This design was run with modified .lib files in place of the original ASAP7 PDK's. Gate delays, capacitances and power were changed (see the excerpt below), so these are not the results of the original ASAP7. The PDK's .lef, .gds and wire RC files are unchanged.

==> config.mk <==
export PLATFORM = asap7
export DESIGN_NAME = alu_writeback
export DESIGN_NICKNAME = d
export VERILOG_FILES = /design/src/rtl/alu_writeback.sv
export SDC_FILE = /design/constraint.sdc
export NUM_CORES = 1
export LEC_CHECK = 0
export ABC_CLOCK_PERIOD_IN_PS = 260
export BUFFER_PORTS_ARGS = -buffer_cell BUFx2_ASAP7_75t_R
export CAP_MARGIN = 20
export CORE_ASPECT_RATIO = 0.6
export CORE_MARGIN = 1.5
export CORE_UTILIZATION = 54
export CORNER = TC
export CTS_CLUSTER_DIAMETER = 30
export DETAILED_ROUTE_END_ITERATION = 8
export PLACE_DENSITY = 0.82
export SKIP_CTS_REPAIR_TIMING = 1
export SYNTH_ARGS = -nofsm -noshare
export SYNTH_HDL_FRONTEND = slang
export SYNTH_SLANG_ARGS = --single-unit
export TC_NLDM_LIB_FILES = /design/modified/asap7sc7p5t_AO_RVT_TT_nldm_211120.lib /design/modified/asap7sc7p5t_INVBUF_RVT_TT_nldm_220122.lib /design/modified/asap7sc7p5t_OA_RVT_TT_nldm_211120.lib /design/modified/asap7sc7p5t_SIMPLE_RVT_TT_nldm_211120.lib /design/modified/asap7sc7p5t_SEQ_RVT_TT_nldm_220123.lib
==> constraint.sdc <==
# times in ps, capacitances in fF
create_clock -name clk -period 260 [get_ports clk]
set_clock_uncertainty 20 [all_clocks]
set_input_delay 39 -clock clk [delete_from_list [all_inputs] [get_ports clk]]
set_output_delay 39 -clock clk [all_outputs]
set_load 2 [all_outputs]
==> src/rtl/alu_writeback.sv <==
// alu_writeback: sequences ALU results into the register-file write port.
// A start captures the ALU outputs; the low result is written in WLO, long
// multiplies (SMUL 0110 / UMUL 0101) also write the high result in WHI,
// and done pulses for one cycle in DONE.
//
// Ports:
//   clk, reset          single clock, synchronous active-high reset
//   start               one-cycle capture request (ignored while busy)
//   ALUControl          opcode of the captured result
//   Result, ResultHi    ALU low / high results
//   ALUFlags            ALU flags {N,Z,C,V}
//   RdLo, RdHi          destination registers for Result / ResultHi
//   RegWrite, FlagWrite write enables for this operation
//   busy, done          status (busy in WLO/WHI, done in DONE)
//   WE3, A3, WD3        register-file write port
//   Flags               architectural NZCV register
//
// Optional feature: define WB_FLAGS_EN to include the Flags register;
// without it Flags is tied to zero and ALUFlags/FlagWrite are ignored.
module alu_writeback #(
  parameter int unsigned REG_ADDR_W = 4,
  parameter int unsigned DATA_W     = 32
) (
  input  logic                  clk,
  input  logic                  reset,
  input  logic                  start,
  input  logic [3:0]            ALUControl,
  input  logic [DATA_W-1:0]     Result,
  input  logic [DATA_W-1:0]     ResultHi,
  input  logic [3:0]            ALUFlags,
  input  logic [REG_ADDR_W-1:0] RdLo,
  input  logic [REG_ADDR_W-1:0] RdHi,
  input  logic                  RegWrite,
  input  logic                  FlagWrite,
  output logic                  busy,
  output logic                  done,
  output logic                  WE3,
  output logic [REG_ADDR_W-1:0] A3,
  output logic [DATA_W-1:0]     WD3,
  output logic [3:0]            Flags
);

  typedef enum logic [1:0] {
    IDLE = 2'd0,
    WLO  = 2'd1,
    WHI  = 2'd2,
    DONE = 2'd3
  } state_t;

  state_t                state;
  logic [3:0]            alu_control_q;
  logic [DATA_W-1:0]     result_q;
  logic [DATA_W-1:0]     result_hi_q;
  logic [REG_ADDR_W-1:0] rd_lo_q;
  logic [REG_ADDR_W-1:0] rd_hi_q;
  logic                  reg_write_q;
  logic                  is_long_q;

`ifdef WB_FLAGS_EN
  logic [3:0] alu_flags_q;
  logic       flag_write_q;
  logic [3:0] flags_q;
`endif

  assign is_long_q = (alu_control_q == 4'b0110) || (alu_control_q == 4'b0101);

  always_ff @(posedge clk) begin
    if (reset) begin
      state         <= IDLE;
      busy          <= 1'b0;
      done          <= 1'b0;
      alu_control_q <= '0;
      result_q      <= '0;
      result_hi_q   <= '0;
      rd_lo_q       <= '0;
      rd_hi_q       <= '0;
      reg_write_q   <= 1'b0;
`ifdef WB_FLAGS_EN
      alu_flags_q   <= '0;
      flag_write_q  <= 1'b0;
      flags_q       <= '0;
`endif
    end else begin
      unique case (state)
        IDLE, DONE: begin
          if (start) begin
            alu_control_q <= ALUControl;
            result_q      <= Result;
            result_hi_q   <= ResultHi;
            rd_lo_q       <= RdLo;
            rd_hi_q       <= RdHi;
            reg_write_q   <= RegWrite;
`ifdef WB_FLAGS_EN
            alu_flags_q   <= ALUFlags;
            flag_write_q  <= FlagWrite;
`endif
            state <= WLO;
            busy  <= 1'b1;
            done  <= 1'b0;
          end else begin
            state <= IDLE;
            busy  <= 1'b0;
            done  <= 1'b0;
          end
        end
        WLO: begin
`ifdef WB_FLAGS_EN
          if (flag_write_q) flags_q <= alu_flags_q;
`endif
          if (is_long_q) begin
            state <= WHI;
            busy  <= 1'b1;
            done  <= 1'b0;
          end else begin
            state <= DONE;
            busy  <= 1'b0;
            done  <= 1'b1;
          end
        end
        WHI: begin
          state <= DONE;
          busy  <= 1'b0;
          done  <= 1'b1;
        end
        default: begin
          state <= IDLE;
          busy  <= 1'b0;
          done  <= 1'b0;
        end
      endcase
    end
  end

  // Write port decoded from state and captured registers only.
  always_comb begin
    WE3 = 1'b0;
    A3  = '0;
    WD3 = '0;
    unique case (state)
      WLO: begin
        WE3 = reg_write_q;
        A3  = rd_lo_q;
        WD3 = result_q;
      end
      WHI: begin
        WE3 = reg_write_q;
        A3  = rd_hi_q;
        WD3 = result_hi_q;
      end
      default: begin
        WE3 = 1'b0;
        A3  = '0;
        WD3 = '0;
      end
    endcase
  end

`ifdef WB_FLAGS_EN
  assign Flags = flags_q;
`else
  logic unused_flag_inputs;
  assign unused_flag_inputs = ^{ALUFlags, FlagWrite};
  assign Flags = '0;
`endif

endmodule

==> asap7_excerpts/config.mk <==
# From asap7/config.mk (excerpt)
# The design's config.mk overrides what is set with ?=.
export DONT_USE_CELLS          = *x1p*_ASAP7* *xp*_ASAP7*
export DONT_USE_CELLS          += SDF* ICG*
export MIN_ROUTING_LAYER       ?= M2
export MIN_CLK_ROUTING_LAYER   ?= M4
export MAX_ROUTING_LAYER       ?= M7
==> asap7_excerpts/tech.lef <==
# From asap7/lef/asap7_tech_1x_201209.lef (excerpt)
LAYER M2
  TYPE ROUTING ;
  DIRECTION HORIZONTAL ;
  WIDTH 0.018 ;
  PITCH 0.045 0.036 ;
END M2
LAYER M3
  TYPE ROUTING ;
  DIRECTION VERTICAL ;
  PITCH 0.036 ;
  WIDTH 0.018 ;
END M3
LAYER M4
  TYPE ROUTING ;
  DIRECTION HORIZONTAL ;
  PITCH 0.048 ;
  WIDTH 0.024 ;
END M4
LAYER M5
  TYPE ROUTING ;
  DIRECTION VERTICAL ;
  PITCH 0.048 ;
  WIDTH 0.024 ;
END M5
LAYER M6
  TYPE ROUTING ;
  DIRECTION HORIZONTAL ;
  PITCH 0.064 ;
  WIDTH 0.032 ;
END M6
LAYER M7
  TYPE ROUTING ;
  DIRECTION VERTICAL ;
  PITCH 0.064 ;
  WIDTH 0.032 ;
  TYPE ROUTING ;
  DIRECTION VERTICAL ;
END M7
# From asap7/lef/asap7sc7p5t_28_R_1x_220121a.lef (excerpt)
SITE asap7sc7p5t
  CLASS CORE ;
  SIZE 0.054 BY 0.270 ;
END asap7sc7p5t
==> asap7_excerpts/setRC.tcl <==
# From asap7/setRC.tcl (excerpt)
# kohm/um and fF/um, for estimates until the routed wires are extracted.
set_layer_rc -layer M2 -resistance 4.62311E-02 -capacitance 1.84542E-01
set_layer_rc -layer M3 -resistance 3.63251E-02 -capacitance 1.53955E-01
set_layer_rc -layer M4 -resistance 2.03083E-02 -capacitance 1.89434E-01
set_layer_rc -layer M5 -resistance 1.93005E-02 -capacitance 1.71593E-01
set_layer_rc -layer M6 -resistance 1.18619E-02 -capacitance 1.76146E-01
set_layer_rc -layer M7 -resistance 1.25311E-02 -capacitance 1.47030E-01
set_wire_rc -signal -resistance 3.23151E-02 -capacitance 1.73323E-01
set_wire_rc -clock -resistance 5.13971E-02 -capacitance 1.44549E-01
==> asap7_excerpts/modified/cells.lib <==
/* Modified .lib (not the original ASAP7 values) */
/* An excerpt, not the whole library; the values are the modified ones that the flow read. It holds,
   for a selection of cell families, the type with the most total area after synthesis of run 1.
   Some cells of the worst setup path after layout of run 1 are included. Some of that path's arcs
   have their delay table, with only the index points near the path's slews and loads. Where several
   tables fit an arc's edges, the slowest sets its delay; tables that set no delay on this path are
   left out. Further tables are examples, with their first few index points only. Units and nominal
   conditions, the same in each file, are given once. Everything else is left out. */
/* /design/modified/asap7sc7p5t_AO_RVT_TT_nldm_211120.lib (modified) */
library (asap7sc7p5t_AO_RVT_TT_nldm_211120) {
  delay_model : table_lookup;
  capacitive_load_unit (1,ff);
  leakage_power_unit : "1pW";
  time_unit : "1ps";
  voltage_unit : "1V";
  input_threshold_pct_fall : 50;
  input_threshold_pct_rise : 50;
  nom_voltage : 0.7;
  output_threshold_pct_fall : 50;
  output_threshold_pct_rise : 50;
  slew_lower_threshold_pct_fall : 10;
  slew_lower_threshold_pct_rise : 10;
  slew_upper_threshold_pct_fall : 90;
  slew_upper_threshold_pct_rise : 90;
  lu_table_template (delay_template_7x7_x1) {
    variable_1 : input_net_transition;
    variable_2 : total_output_net_capacitance;
  }
  cell (AO21x1_ASAP7_75t_R) {
    area : 0.08748;
    leakage_power () {
      value : 101.92;
    }
    pin (Y) {
      direction : output;
      function : "(A1 * A2) + (B)";
      timing () {
        related_pin : "A1";
        timing_sense : positive_unate;
        timing_type : combinational;
        cell_rise (delay_template_7x7_x1) {
          index_1 ("5, 10, 20");
          index_2 ("0.72, 1.44");
          values ( \
            "12.9579, 15.5013", \
            "13.819, 16.361", \
            "15.4005, 17.9453" \
          );
        }
      }
    }
    pin (A1) {
      direction : input;
      capacitance : 0.405898;
    }
    pin (A2) {
      direction : input;
      capacitance : 0.416115;
    }
    pin (B) {
      direction : input;
      capacitance : 0.416638;
    }
  }
}
/* /design/modified/asap7sc7p5t_INVBUF_RVT_TT_nldm_220122.lib (modified) */
library (asap7sc7p5t_INVBUF_RVT_TT_nldm_211120) {
  lu_table_template (delay_template_7x7_x1) {
    variable_1 : input_net_transition;
    variable_2 : total_output_net_capacitance;
  }
  power_lut_template (power_template_7x7_x1) {
    variable_1 : input_transition_time;
    variable_2 : total_output_net_capacitance;
  }
  cell (BUFx16f_ASAP7_75t_R) {
    area : 0.32076;
    pin (Y) {
      direction : output;
      function : "A";
      timing () {
        related_pin : "A";
        timing_sense : positive_unate;
        timing_type : combinational;
        cell_rise (delay_template_7x7_x1) {
          index_1 ("20, 40");
          index_2 ("23.04, 46.08, 92.16");
          values ( \
            "24.752, 30.6882, 41.93", \
            "29.8068, 35.7832, 47.0415" \
          );
        }
      }
    }
    pin (A) {
      direction : input;
      capacitance : 1.94375;
    }
  }
  cell (BUFx2_ASAP7_75t_R) {
    area : 0.0729;
    leakage_power () {
      value : 105.048;
    }
    pin (Y) {
      direction : output;
      function : "A";
      internal_power () {
        related_pin : "A";
        rise_power (power_template_7x7_x1) {
          index_1 ("5, 10");
          index_2 ("1.44, 2.88, 5.76");
          values ( \
            "0.191172, 0.200314, 0.20857", \
            "0.187163, 0.195546, 0.204895" \
          );
        }
      }
    }
    pin (A) {
      direction : input;
      capacitance : 0.443452;
    }
  }
  cell (BUFx3_ASAP7_75t_R) {
    area : 0.08748;
    pin (Y) {
      direction : output;
      function : "A";
      timing () {
        related_pin : "A";
        timing_sense : positive_unate;
        timing_type : combinational;
        cell_fall (delay_template_7x7_x1) {
          index_1 ("5, 10, 20");
          index_2 ("1.44, 2.88");
          values ( \
            "14.6428, 16.6027", \
            "16.133, 18.0984", \
            "19.3798, 21.328" \
          );
        }
      }
    }
    pin (A) {
      direction : input;
      capacitance : 0.52256;
    }
  }
  cell (BUFx6f_ASAP7_75t_R) {
    area : 0.1458;
    pin (Y) {
      direction : output;
      function : "A";
      timing () {
        related_pin : "A";
        timing_sense : positive_unate;
        timing_type : combinational;
        cell_fall (delay_template_7x7_x1) {
          index_1 ("10, 20, 40, 80");
          index_2 ("2.88, 5.76, 11.52");
          values ( \
            "15.5635, 17.5439, 20.8592", \
            "18.7092, 20.6614, 23.9771", \
            "24.0009, 26.05, 29.4809", \
            "31.3091, 33.5397, 37.1137" \
          );
        }
      }
    }
    pin (A) {
      direction : input;
      capacitance : 0.998382;
    }
  }
  cell (INVx1_ASAP7_75t_R) {
    area : 0.04374;
    leakage_power () {
      value : 41.9502;
    }
    pin (Y) {
      direction : output;
      function : "!A";
      timing () {
        related_pin : "A";
        timing_sense : negative_unate;
        timing_type : combinational;
        cell_rise (delay_template_7x7_x1) {
          index_1 ("5, 10");
          index_2 ("0.72, 1.44, 2.88");
          values ( \
            "5.18036, 7.38094, 11.6816", \
            "6.52452, 8.71193, 12.9847" \
          );
        }
      }
    }
    pin (A) {
      direction : input;
      capacitance : 0.570334;
    }
  }
}
/* /design/modified/asap7sc7p5t_OA_RVT_TT_nldm_211120.lib (modified) */
library (asap7sc7p5t_OA_RVT_TT_nldm_211120) {
  lu_table_template (delay_template_7x7_x1) {
    variable_1 : input_net_transition;
    variable_2 : total_output_net_capacitance;
  }
  power_lut_template (power_template_7x7_x1) {
    variable_1 : input_transition_time;
    variable_2 : total_output_net_capacitance;
  }
  cell (OA211x2_ASAP7_75t_R) {
    area : 0.11664;
    leakage_power () {
      value : 76.0541;
    }
    pin (Y) {
      direction : output;
      function : "(A1 * B * C) + (A2 * B * C)";
      internal_power () {
        related_pin : "C";
        when : "(!A1 * A2 * B)";
        rise_power (power_template_7x7_x1) {
          index_1 ("5, 10, 20");
          index_2 ("1.44, 2.88, 5.76");
          values ( \
            "0.175153, 0.180906, 0.188257", \
            "0.173318, 0.179201, 0.187057", \
            "0.172012, 0.177444, 0.184827" \
          );
        }
      }
    }
    pin (A1) {
      direction : input;
      capacitance : 0.439283;
    }
    pin (A2) {
      direction : input;
      capacitance : 0.465217;
    }
    pin (B) {
      direction : input;
      capacitance : 0.354431;
    }
    pin (C) {
      direction : input;
      capacitance : 0.364009;
    }
  }
  cell (OAI22x1_ASAP7_75t_R) {
    area : 0.1458;
    pin (Y) {
      direction : output;
      function : "(!A1 * !A2) + (!B1 * !B2)";
      timing () {
        related_pin : "A1";
        timing_sense : negative_unate;
        timing_type : combinational;
        when : "(!A2 * B1 * !B2)";
        cell_fall (delay_template_7x7_x1) {
          index_1 ("20, 40, 80");
          index_2 ("0.72, 1.44");
          values ( \
            "9.8379, 11.4937", \
            "12.8407, 15.0215", \
            "16.7572, 19.6691" \
          );
        }
      }
    }
    pin (A1) {
      direction : input;
      capacitance : 0.963243;
    }
    pin (A2) {
      direction : input;
      capacitance : 1.08738;
    }
    pin (B1) {
      direction : input;
      capacitance : 0.880873;
    }
    pin (B2) {
      direction : input;
      capacitance : 1.00961;
    }
  }
}
/* /design/modified/asap7sc7p5t_SIMPLE_RVT_TT_nldm_211120.lib (modified) */
library (asap7sc7p5t_SIMPLE_RVT_TT_nldm_211120) {
  lu_table_template (delay_template_7x7_x1) {
    variable_1 : input_net_transition;
    variable_2 : total_output_net_capacitance;
  }
  cell (AND4x1_ASAP7_75t_R) {
    area : 0.10206;
    leakage_power () {
      value : 38.6937;
    }
    pin (Y) {
      direction : output;
      function : "(A * B * C * D)";
      timing () {
        related_pin : "A";
        timing_sense : positive_unate;
        timing_type : combinational;
        cell_rise (delay_template_7x7_x1) {
          index_1 ("5, 10");
          index_2 ("0.72, 1.44");
          values ( \
            "23.5104, 27.1929", \
            "24.5181, 28.232" \
          );
        }
      }
    }
    pin (A) {
      direction : input;
      capacitance : 0.588674;
    }
    pin (B) {
      direction : input;
      capacitance : 0.546996;
    }
    pin (C) {
      direction : input;
      capacitance : 0.543811;
    }
    pin (D) {
      direction : input;
      capacitance : 0.562101;
    }
  }
  cell (NAND2x2_ASAP7_75t_R) {
    area : 0.1458;
    leakage_power () {
      value : 93.0602;
    }
    pin (Y) {
      direction : output;
      function : "(!A) + (!B)";
      timing () {
        related_pin : "B";
        timing_sense : negative_unate;
        timing_type : combinational;
        cell_rise (delay_template_7x7_x1) {
          index_1 ("5, 10");
          index_2 ("2.88, 5.76");
          values ( \
            "13.6159, 20.5702", \
            "15.6145, 22.4902" \
          );
        }
      }
    }
    pin (A) {
      direction : input;
      capacitance : 1.6914;
    }
    pin (B) {
      direction : input;
      capacitance : 1.79478;
    }
  }
  cell (NOR2x1_ASAP7_75t_R) {
    area : 0.08748;
    leakage_power () {
      value : 64.009;
    }
    pin (Y) {
      direction : output;
      function : "(!A * !B)";
      timing () {
        related_pin : "A";
        timing_sense : negative_unate;
        timing_type : combinational;
        cell_rise (delay_template_7x7_x1) {
          index_1 ("5, 10, 20");
          index_2 ("0.72, 1.44");
          values ( \
            "6.2674, 8.16202", \
            "7.28277, 9.19235", \
            "8.89489, 11.0198" \
          );
        }
      }
    }
    pin (A) {
      direction : input;
      capacitance : 1.01137;
    }
    pin (B) {
      direction : input;
      capacitance : 1.02735;
    }
  }
  cell (OR3x1_ASAP7_75t_R) {
    area : 0.08748;
    leakage_power () {
      value : 46.4297;
    }
    pin (Y) {
      direction : output;
      function : "(A) + (B) + (C)";
      timing () {
        related_pin : "A";
        timing_sense : positive_unate;
        timing_type : combinational;
        cell_rise (delay_template_7x7_x1) {
          index_1 ("5, 10, 20");
          index_2 ("0.72, 1.44");
          values ( \
            "13.0386, 16.0377", \
            "14.6808, 17.6742", \
            "17.4983, 20.499" \
          );
        }
      }
    }
    pin (A) {
      direction : input;
      capacitance : 0.408141;
    }
    pin (B) {
      direction : input;
      capacitance : 0.381613;
    }
    pin (C) {
      direction : input;
      capacitance : 0.38181;
    }
  }
  cell (TIELOx1_ASAP7_75t_R) {
    area : 0.04374;
    leakage_power () {
      value : 0.993354;
    }
    pin (L) {
      direction : output;
      function : "0";
    }
  }
  cell (XNOR2x1_ASAP7_75t_R) {
    area : 0.17496;
    leakage_power () {
      value : 162.644;
    }
    pin (Y) {
      direction : output;
      function : "(A * B) + (!A * !B)";
      timing () {
        related_pin : "A";
        timing_sense : positive_unate;
        timing_type : combinational;
        when : "B";
        cell_rise (delay_template_7x7_x1) {
          index_1 ("5, 10");
          index_2 ("0.72, 1.44");
          values ( \
            "13.1516, 14.6342", \
            "14.1311, 15.5485" \
          );
        }
      }
    }
    pin (A) {
      direction : input;
      capacitance : 1.13967;
    }
    pin (B) {
      direction : input;
      capacitance : 1.13726;
    }
  }
}
/* /design/modified/asap7sc7p5t_SEQ_RVT_TT_nldm_220123.lib (modified) */
library (asap7sc7p5t_SEQ_RVT_TT_nldm_220123) {
  lu_table_template (delay_template_7x7) {
    variable_1 : input_net_transition;
    variable_2 : total_output_net_capacitance;
  }
  power_lut_template (passive_power_template_7x1) {
    variable_1 : input_transition_time;
  }
  cell (DFFHQNx1_ASAP7_75t_R) {
    area : 0.2916;
    leakage_power () {
      value : 153.924;
    }
    pin (QN) {
      direction : output;
      function : "IQN";
    }
    pin (CLK) {
      direction : input;
      capacitance : 0.34181;
      internal_power () {
        when : "(!D * !QN)";
        fall_power (passive_power_template_7x1) {
          index_1 ("5, 10");
          values ( \
            "0.602529, 0.598925" \
          );
        }
      }
    }
    pin (D) {
      direction : input;
      capacitance : 0.402352;
    }
    ff (IQN,IQNN) {
      clocked_on : "CLK";
      next_state : "!D";
    }
  }
  cell (DFFHQNx2_ASAP7_75t_R) {
    area : 0.30618;
    pin (QN) {
      direction : output;
      function : "IQN";
      timing () {
        related_pin : "CLK";
        timing_sense : non_unate;
        timing_type : rising_edge;
        cell_fall (delay_template_7x7) {
          index_1 ("5, 10, 20");
          index_2 ("2.88, 5.76, 11.52");
          values ( \
            "64.2497, 73.8366, 87.8383", \
            "66.0357, 75.6208, 89.6241", \
            "69.4128, 78.9939, 92.9981" \
          );
        }
      }
    }
    pin (CLK) {
      direction : input;
      capacitance : 0.341898;
    }
    pin (D) {
      direction : input;
      capacitance : 0.402501;
    }
    ff (IQN,IQNN) {
      clocked_on : "CLK";
      next_state : "!D";
    }
  }
}
# results with the modified .lib
-- Use of the excerpt's cells after synthesis of run 1
- instances and area (library cell ; count ; total area (µm²)):
    DFFHQNx1 ; 81 ; 23.620
    OA211x2 ; 76 ; 8.865
    BUFx2 ; 96 ; 6.998
    AO21x1 ; 78 ; 6.823
    OAI22x1 ; 36 ; 5.249
    INVx1 ; 81 ; 3.543
    BUFx3 ; 21 ; 1.837
    BUFx6f ; 5 ; 0.729
    NAND2x2 ; 2 ; 0.292
    NOR2x1 ; 3 ; 0.262
    OR3x1 ; 3 ; 0.262
    AND4x1 ; 2 ; 0.204
    XNOR2x1 ; 1 ; 0.175
    TIELOx1 ; 1 ; 0.044
    types not in the excerpt (5) ; 6 ; 0.656
    total ; 492 ; 59.559

-- Worst setup path after layout of run 1, arc by arc
Loads are pin plus wire capacitance. Wire resistance can move a delay away from a plain table lookup.
- path type: flip-flop to output port
- launch clock arrival: 51.9 ps
- arcs (library cell ; timing arc ; edge in and out ; wire delay to the input (ps) ; slew at the input (ps) ; load capacitance (fF) ; arc delay (ps)):
    DFFHQNx2 ; CLK to QN ; rise to fall ; 0.0 ; 18.6 ; 3.76 ; 71.8
    BUFx6f ; A to Y ; fall to fall ; 0.3 ; 34.9 ; 3.01 ; 22.7
    NAND2x2 ; B to Y ; fall to rise ; 0.2 ; 7.9 ; 3.03 ; 15.1
    BUFx16f ; A to Y ; rise to rise ; 0.3 ; 26.2 ; 34.25 ; 24.5
    OAI22x1 ; A1 to Y ; rise to fall ; 12.6 ; 46.2 ; 0.76 ; 13.6
    BUFx3 ; A to Y ; fall to fall ; 0.1 ; 14.5 ; 2.24 ; 18.6
- data arrival time: 231.8 ps
- data required time: 201.0 ps
- setup slack: -30.8 ps

# results with the modified .lib
==> results of run 1 <==
==> worst register-to-register path, stage by stage, from the launching register on <==
cell and delay (ps):
DFFHQNx2 72, BUFx6f 23, XNOR2x1 19, BUFx3 22
NAND2x2 36, BUFx6f 37, OA211x2 28
==> placed cells by master (no fill, tap or decap), drive strengths merged <==
cell type	synthesis	final
AND4	2	2
BUF	122	272
DFFHQN	81	81
OR3	3	3
AO21	78	78
AND3	2	2
AOI21	1	1
TIELO	1	4
OAI22	36	36
OA211	76	76
OR5	1	1
NOR2	3	3
INV	81	84
XNOR2	2	2
NAND2	3	3
==> cells in the mapped netlist <==
library cell,n
AND3x1,2
AND4x1,2
AO21x1,78
AOI21x1,1
BUFx2,96
BUFx3,21
BUFx6f,5
DFFHQNx1,81
INVx1,81
NAND2x1,1
NAND2x2,2
NOR2x1,3
OA211x2,76
OAI22x1,36
OR3x1,3
OR5x1,1
TIELOx1,1
XNOR2x1,1
XNOR2x2,1
==> worst min path at each step <==
stage               slack [ps]           to  cells past startpoint
finish                     -14   rd_lo_q[0]                      2
CTS                        -25         busy                      2
global route               -17  result_q[4]                      2
global placement            32         busy                      2
detailed placement          32         busy                      2
floorplan                   12         busy                      1
==> cells by family after synthesis <==
group / share of synthesized area [%]
buf+inv: 22.01
compound gates: 35.35
flops: 39.66
simple gates: 2.350
xor+xnor: 0.5630
other cells: 0.07344
==> state kept, by name (all words and copies together) (netlist names) <==
name,cells
alu_control_q,4
done,1
rd_lo_q,4
busy,1
result_hi_q,32
rd_hi_q,4
state,2
result_q,32
reg_write_q,1
==> final cells by class <==
cell class / instances / area [sq um]
Timing Repair Buffer: 260 / 20.95
Fill cell: 520 / 31.06
Sequential cell: 81 / 23.63
Multi-Input combinational cell: 207 / 22.91
Tie cell: 4 / 0.1750
Inverter: 81 / 3.558
Clock inverter: 3 / 0.2333
Clock buffer: 12 / 1.502
Tap cell: 58 / 1.691
==> report_power, final <==
part	internal (mW)	total, mW	switching [mW]
Sequential	0.479	0.517	0.0378
Clock	0.122	0.227	0.105
Combinational	0.216	0.380	0.163
==> routing by layer <==
| layer | global-route usage [%] | share of wire, % | routed length (microns) |
|---|---|---|---|
| M6 | 0 | 0 | 0 |
| M7 | 0 | 0 | 0 |
| M5 | 2.313 | 4.5 | 65 |
| M2 | 19.12 | 38 | 547 |
| M3 | 13.65 | 45 | 656 |
| M4 | 5.132 | 13 | 189 |
==> flow_metrics.tcl, run 1 <==
set metrics [dict create \
    start_util_pct 56.34 \
    clk_pin_slew_ps 19 \
    hold_path_class "input port to flip-flop" \
    synth-seq-cells 81 \
    crit_chain "BUFx6f -> NAND2x2 -> BUFx16f -> OAI22x1 -> BUFx3" \
    dr_total_vias 4861 \
    violations "negative hold slack, negative setup slack" \
    drc 0 \
    cp_top_family "flip-flops" \
    path_buf_inv 3 \
    grt_pass1_vias 3880 \
    pre_cts_ws_ps 17.74 \
    nets 729 \
    status "complete, but fails checks" \
    fmax_mhz 3439 \
    slew_viol_final 0 \
    synthCells 492 \
    finalSetupViolCount 86 \
    cp_max_fo 27 \
    cp-end-kind "output port" \
    drv_cap 0 \
    synth.avg_cell_area_sq_um 0.1211 \
    crit_required_ps 201 \
    io_buffers 118 \
    setup_ws_ps -30.77 \
    cts_buffers 9 \
    hold_viol 19 \
    die-width_microns 16.56 \
    cp.arrival_ps 232 \
    rows 29 \
    r2r_cells 6 \
    drt_iter0_drc 174 \
    place_inst 562 \
    crit_path_max_incr_delay_ps 72 \
    worstSetupPathType "flip-flop to output port" \
    clock_path_buffers 2 \
    hpwlAfterDp_microns 884.5 \
    area_growth_pct 25.34 \
    synth.top_cell.area_share_pct 39.66 \
    rsz0062_at_grt "true" \
    slew_headroom_pct 75.74 \
    antenna_cells 0 \
    yosysTopAreaCell "DFFHQNx1" \
    drt-total-wl_microns 1458 \
    synth-seq-area-share_pct 39.66 \
    crit_slowest_cell "DFFHQNx2" \
    fp.dieH_microns 11.14 \
    wl_per_cell_microns 2.065 \
    dpl-instance-area_sq_um 61.91 \
    critPathLaunchType "flip-flop" \
    vias_per_cell 6.885 \
    leakage_nw 46.71 \
    fin_crit_ps 290.8 \
    ff2ff_setup_slack_ps -8 \
    grt_pass1_wl_microns 1949 \
    worstMarginPinSlew_ps 77.63 \
    yosysUniqueCellTypes 19 \
    drive_gt1_share_pct 55.25 \
    grt_max_degree 80 \
    powerDensity_nw_per_um2 15050 \
    cts_tree "built" \
    cts_root_buf "BUFx4" \
    h-tree-depth 3 \
    hold_ws_ps -14.27 \
    r2r_end "result_q[0]" \
    grt_overflow 0 \
    p_total_mw 1.123 \
    coreArea_sq_um 105.7 \
    dr.pass1.iters 2 \
    clock_latency_ps 52 \
    fin_area_sq_um 74.65 \
    syn_area_sq_um 59.56 \
    path_depth 5 \
    startpoint "state[0]" \
    final_util_pct 70.62 \
    cts_sinks 81 \
    tns_ps -1115 \
    grt_util_all_layers_pct 8.181 \
    ir_drop_mv 5.571 \
    synth_warnings 1 \
    period_share_pct 111.8 \
    endpoint "WD3[10]" \
    synth.area.top_cells "DFFHQNx1, OA211x2, BUFx2" \
    ant_nets 0 \
    gp_routability_congestion 0.5318 \
    r2r_start "state[0]" \
    io_pins 128 \
    hp-start "RdLo[0]" \
    stdcell_count 706 \
    die_area_sq_um 184.4 \
]
(Power assumes the default switching activity.)
==> inputs of run 2 (changes only) <==
--- a/config.mk
+++ b/config.mk
@@ -8,13 +8,13 @@
 export ABC_CLOCK_PERIOD_IN_PS = 260
 export BUFFER_PORTS_ARGS = -buffer_cell BUFx2_ASAP7_75t_R
 export CAP_MARGIN = 20
-export CORE_ASPECT_RATIO = 0.6
+export CORE_ASPECT_RATIO = 1.1
 export CORE_MARGIN = 1.5
 export CORE_UTILIZATION = 54
 export CORNER = TC
 export CTS_CLUSTER_DIAMETER = 30
 export DETAILED_ROUTE_END_ITERATION = 8
-export PLACE_DENSITY = 0.82
+export PLACE_DENSITY = 0.85
 export SKIP_CTS_REPAIR_TIMING = 1
 export SYNTH_ARGS = -nofsm -noshare
 export SYNTH_HDL_FRONTEND = slang
# results with the modified .lib
==> run 2 against run 1 <==
  * The flow still finishes with violations (negative hold slack, negative setup slack)
  * Total power decreased by 1.3%
  * Non-clock buffer count increased by 6
  * Worst setup slack improved by 13 ps
  * Die area is 1.1% lower
  * Global-route usage about the same
  * Hold slack better by 0.85 ps
  * Critical endpoint is now WD3[29]
  * Largest power group unchanged
==> flow_metrics.tcl, run 2 (synthesis gave the netlist of run 1 again) <==
set metrics [dict create \
    start_util_pct 55.20 \
    reg_top3 "result_hi_q: 32 flops, result_q: 32 flops" \
    crit_path_max_incr_delay_ps 65 \
    leakage_nw 45.42 \
    coreArea_sq_um 107.9 \
    io_buffers 118 \
    setup_ws_ps -17.68 \
    cp.arrival_ps 219 \
    cts_root_buf "BUFx4" \
    rows 40 \
    slew_viol_final 0 \
    cts_sinks 81 \
    cts_buffers 9 \
    powerDensity_nw_per_um2 14840 \
    area_growth_pct 25.44 \
    dr_total_vias 4843 \
    hold_path_class "input port to flip-flop" \
    drv_cap 0 \
    io_pins 128 \
    crit_chain "NAND2x1 -> BUFx5 -> OAI22x1 -> BUFx2" \
    h-tree-depth 3 \
    finalSetupViolCount 36 \
    ff2ff_setup_slack_ps 12 \
    final_util_pct 69.24 \
    grt_pass1_vias 3987 \
    hold_viol 16 \
    stdcell_count 734 \
    cts_tree "built" \
    final_cell_mix "BUFx2, DFFHQNx1, INVx1, AO21x1, OA211x2" \
    dr.pass1.iters 4 \
    ant_nets 0 \
    clk_pin_slew_ps 18 \
    worstSetupPathType "flip-flop to output port" \
    dpl-instance-area_sq_um 62.55 \
    status "complete, but fails checks" \
    wl_per_cell_microns 1.924 \
    critPathLaunchType "flip-flop" \
    crit_required_ps 201 \
    hpwlAfterDp_microns 858.9 \
    antenna_cells 0 \
    grt_max_degree 54 \
    grtUsagem4_pct 2.826 \
    vias_per_cell 6.598 \
    p_total_mw 1.109 \
    die_area_sq_um 182.4 \
    grt_util_all_layers_pct 8.163 \
    place_inst 586 \
    path_buf_inv 2 \
    drt-total-wl_microns 1412 \
    grt_pass1_wl_microns 1932 \
    clock_latency_ps 51 \
    use_m2_pct 18.15 \
    grt_use_m3_pct 14.93 \
    cp_max_fo 15 \
    die-width_microns 13.01 \
    fin_crit_ps 277.7 \
    nets 735 \
    gp_routability_congestion 0.5256 \
    clock_path_buffers 2 \
    worstMarginPinSlew_ps 86.00 \
    hold_ws_ps -13.41 \
    fp.dieH_microns 14.01 \
    fin_area_sq_um 74.71 \
    violations "negative hold slack, negative setup slack" \
    ir_drop_mv 6.444 \
    slew_headroom_pct 73.12 \
    drive_gt1_share_pct 55.20 \
    period_share_pct 106.8 \
    top_usage_layer "M2" \
    fmax_mhz 3601 \
    cp_top_family "flip-flops" \
    final_common_cell "BUFx2" \
    crit_slowest_cell "DFFHQNx1" \
    rsz0062_at_grt "true" \
    drc 0 \
    cp-end-kind "output port" \
    grt_overflow 0 \
    drt_iter0_drc 112 \
]
[run 2: layout make-up]
class / count / area [sq um]
Sequential cell: 81 / 23.62
Clock inverter: 1 / 0.07290
Inverter: 81 / 3.558
Tap cell: 80 / 2.333
Clock buffer: 14 / 1.750
Timing Repair Buffer: 266 / 20.41
Multi-Input combinational cell: 207 / 22.79
Fill cell: 494 / 33.18
Tie cell: 4 / 0.1750
[run 2: worst reg2reg max path, delay by kind of cell (launching register included)]
| family | cells | stage delay, ps |
|---|---|---|
| xor gates and xnor gates | 1 | 26 |
| buffers and inverters | 2 | 69 |
| DFF | 1 | 65 |
| and+or+nand+nor | 1 | 19 |
| AOI/OAI and AO/OA | 1 | 38 |
[run 2: path summary, 6_finish.rpt]
path         cells after the start              end    startpoint
max                              4          WD3[29]      state[1]
min                              2  result_hi_q[22]  ResultHi[22]
max reg2reg                      5   result_hi_q[6]      state[1]
min reg2reg                      2     result_q[17]  result_q[17]
[run 2: report_power, final]
| part | total [mW] | switching (mW) | internal [mW] | leakage, nW |
|---|---|---|---|---|
| logic | 0.356 | 0.158 | 0.198 | 31.4 |
| registers | 0.517 | 0.0379 | 0.479 | 12.3 |
| clock network | 0.236 | 0.0986 | 0.138 | 1.78 |
[run 2: per-layer routing]
metal	routed length, microns	up-vias
M1	-	1900
M2	475	2513
M3	700	348
M4	142	82
M5	93	0
M6	0	0
M7	0	-
[run 2: metrics by stage]
step / setup WS (ps) / hold slack (ps) / setup TNS, ps
after floorplan: 25.24 / 11.95 / 0
after global placement: 23.67 / 32.66 / 0
after detailed placement: 22.21 / 32.36 / 0
after CTS: -38.51 / -26.35 / -1198
after global routing: -27.32 / -16.48 / -763.8
final: -17.68 / -13.41 / -438.9
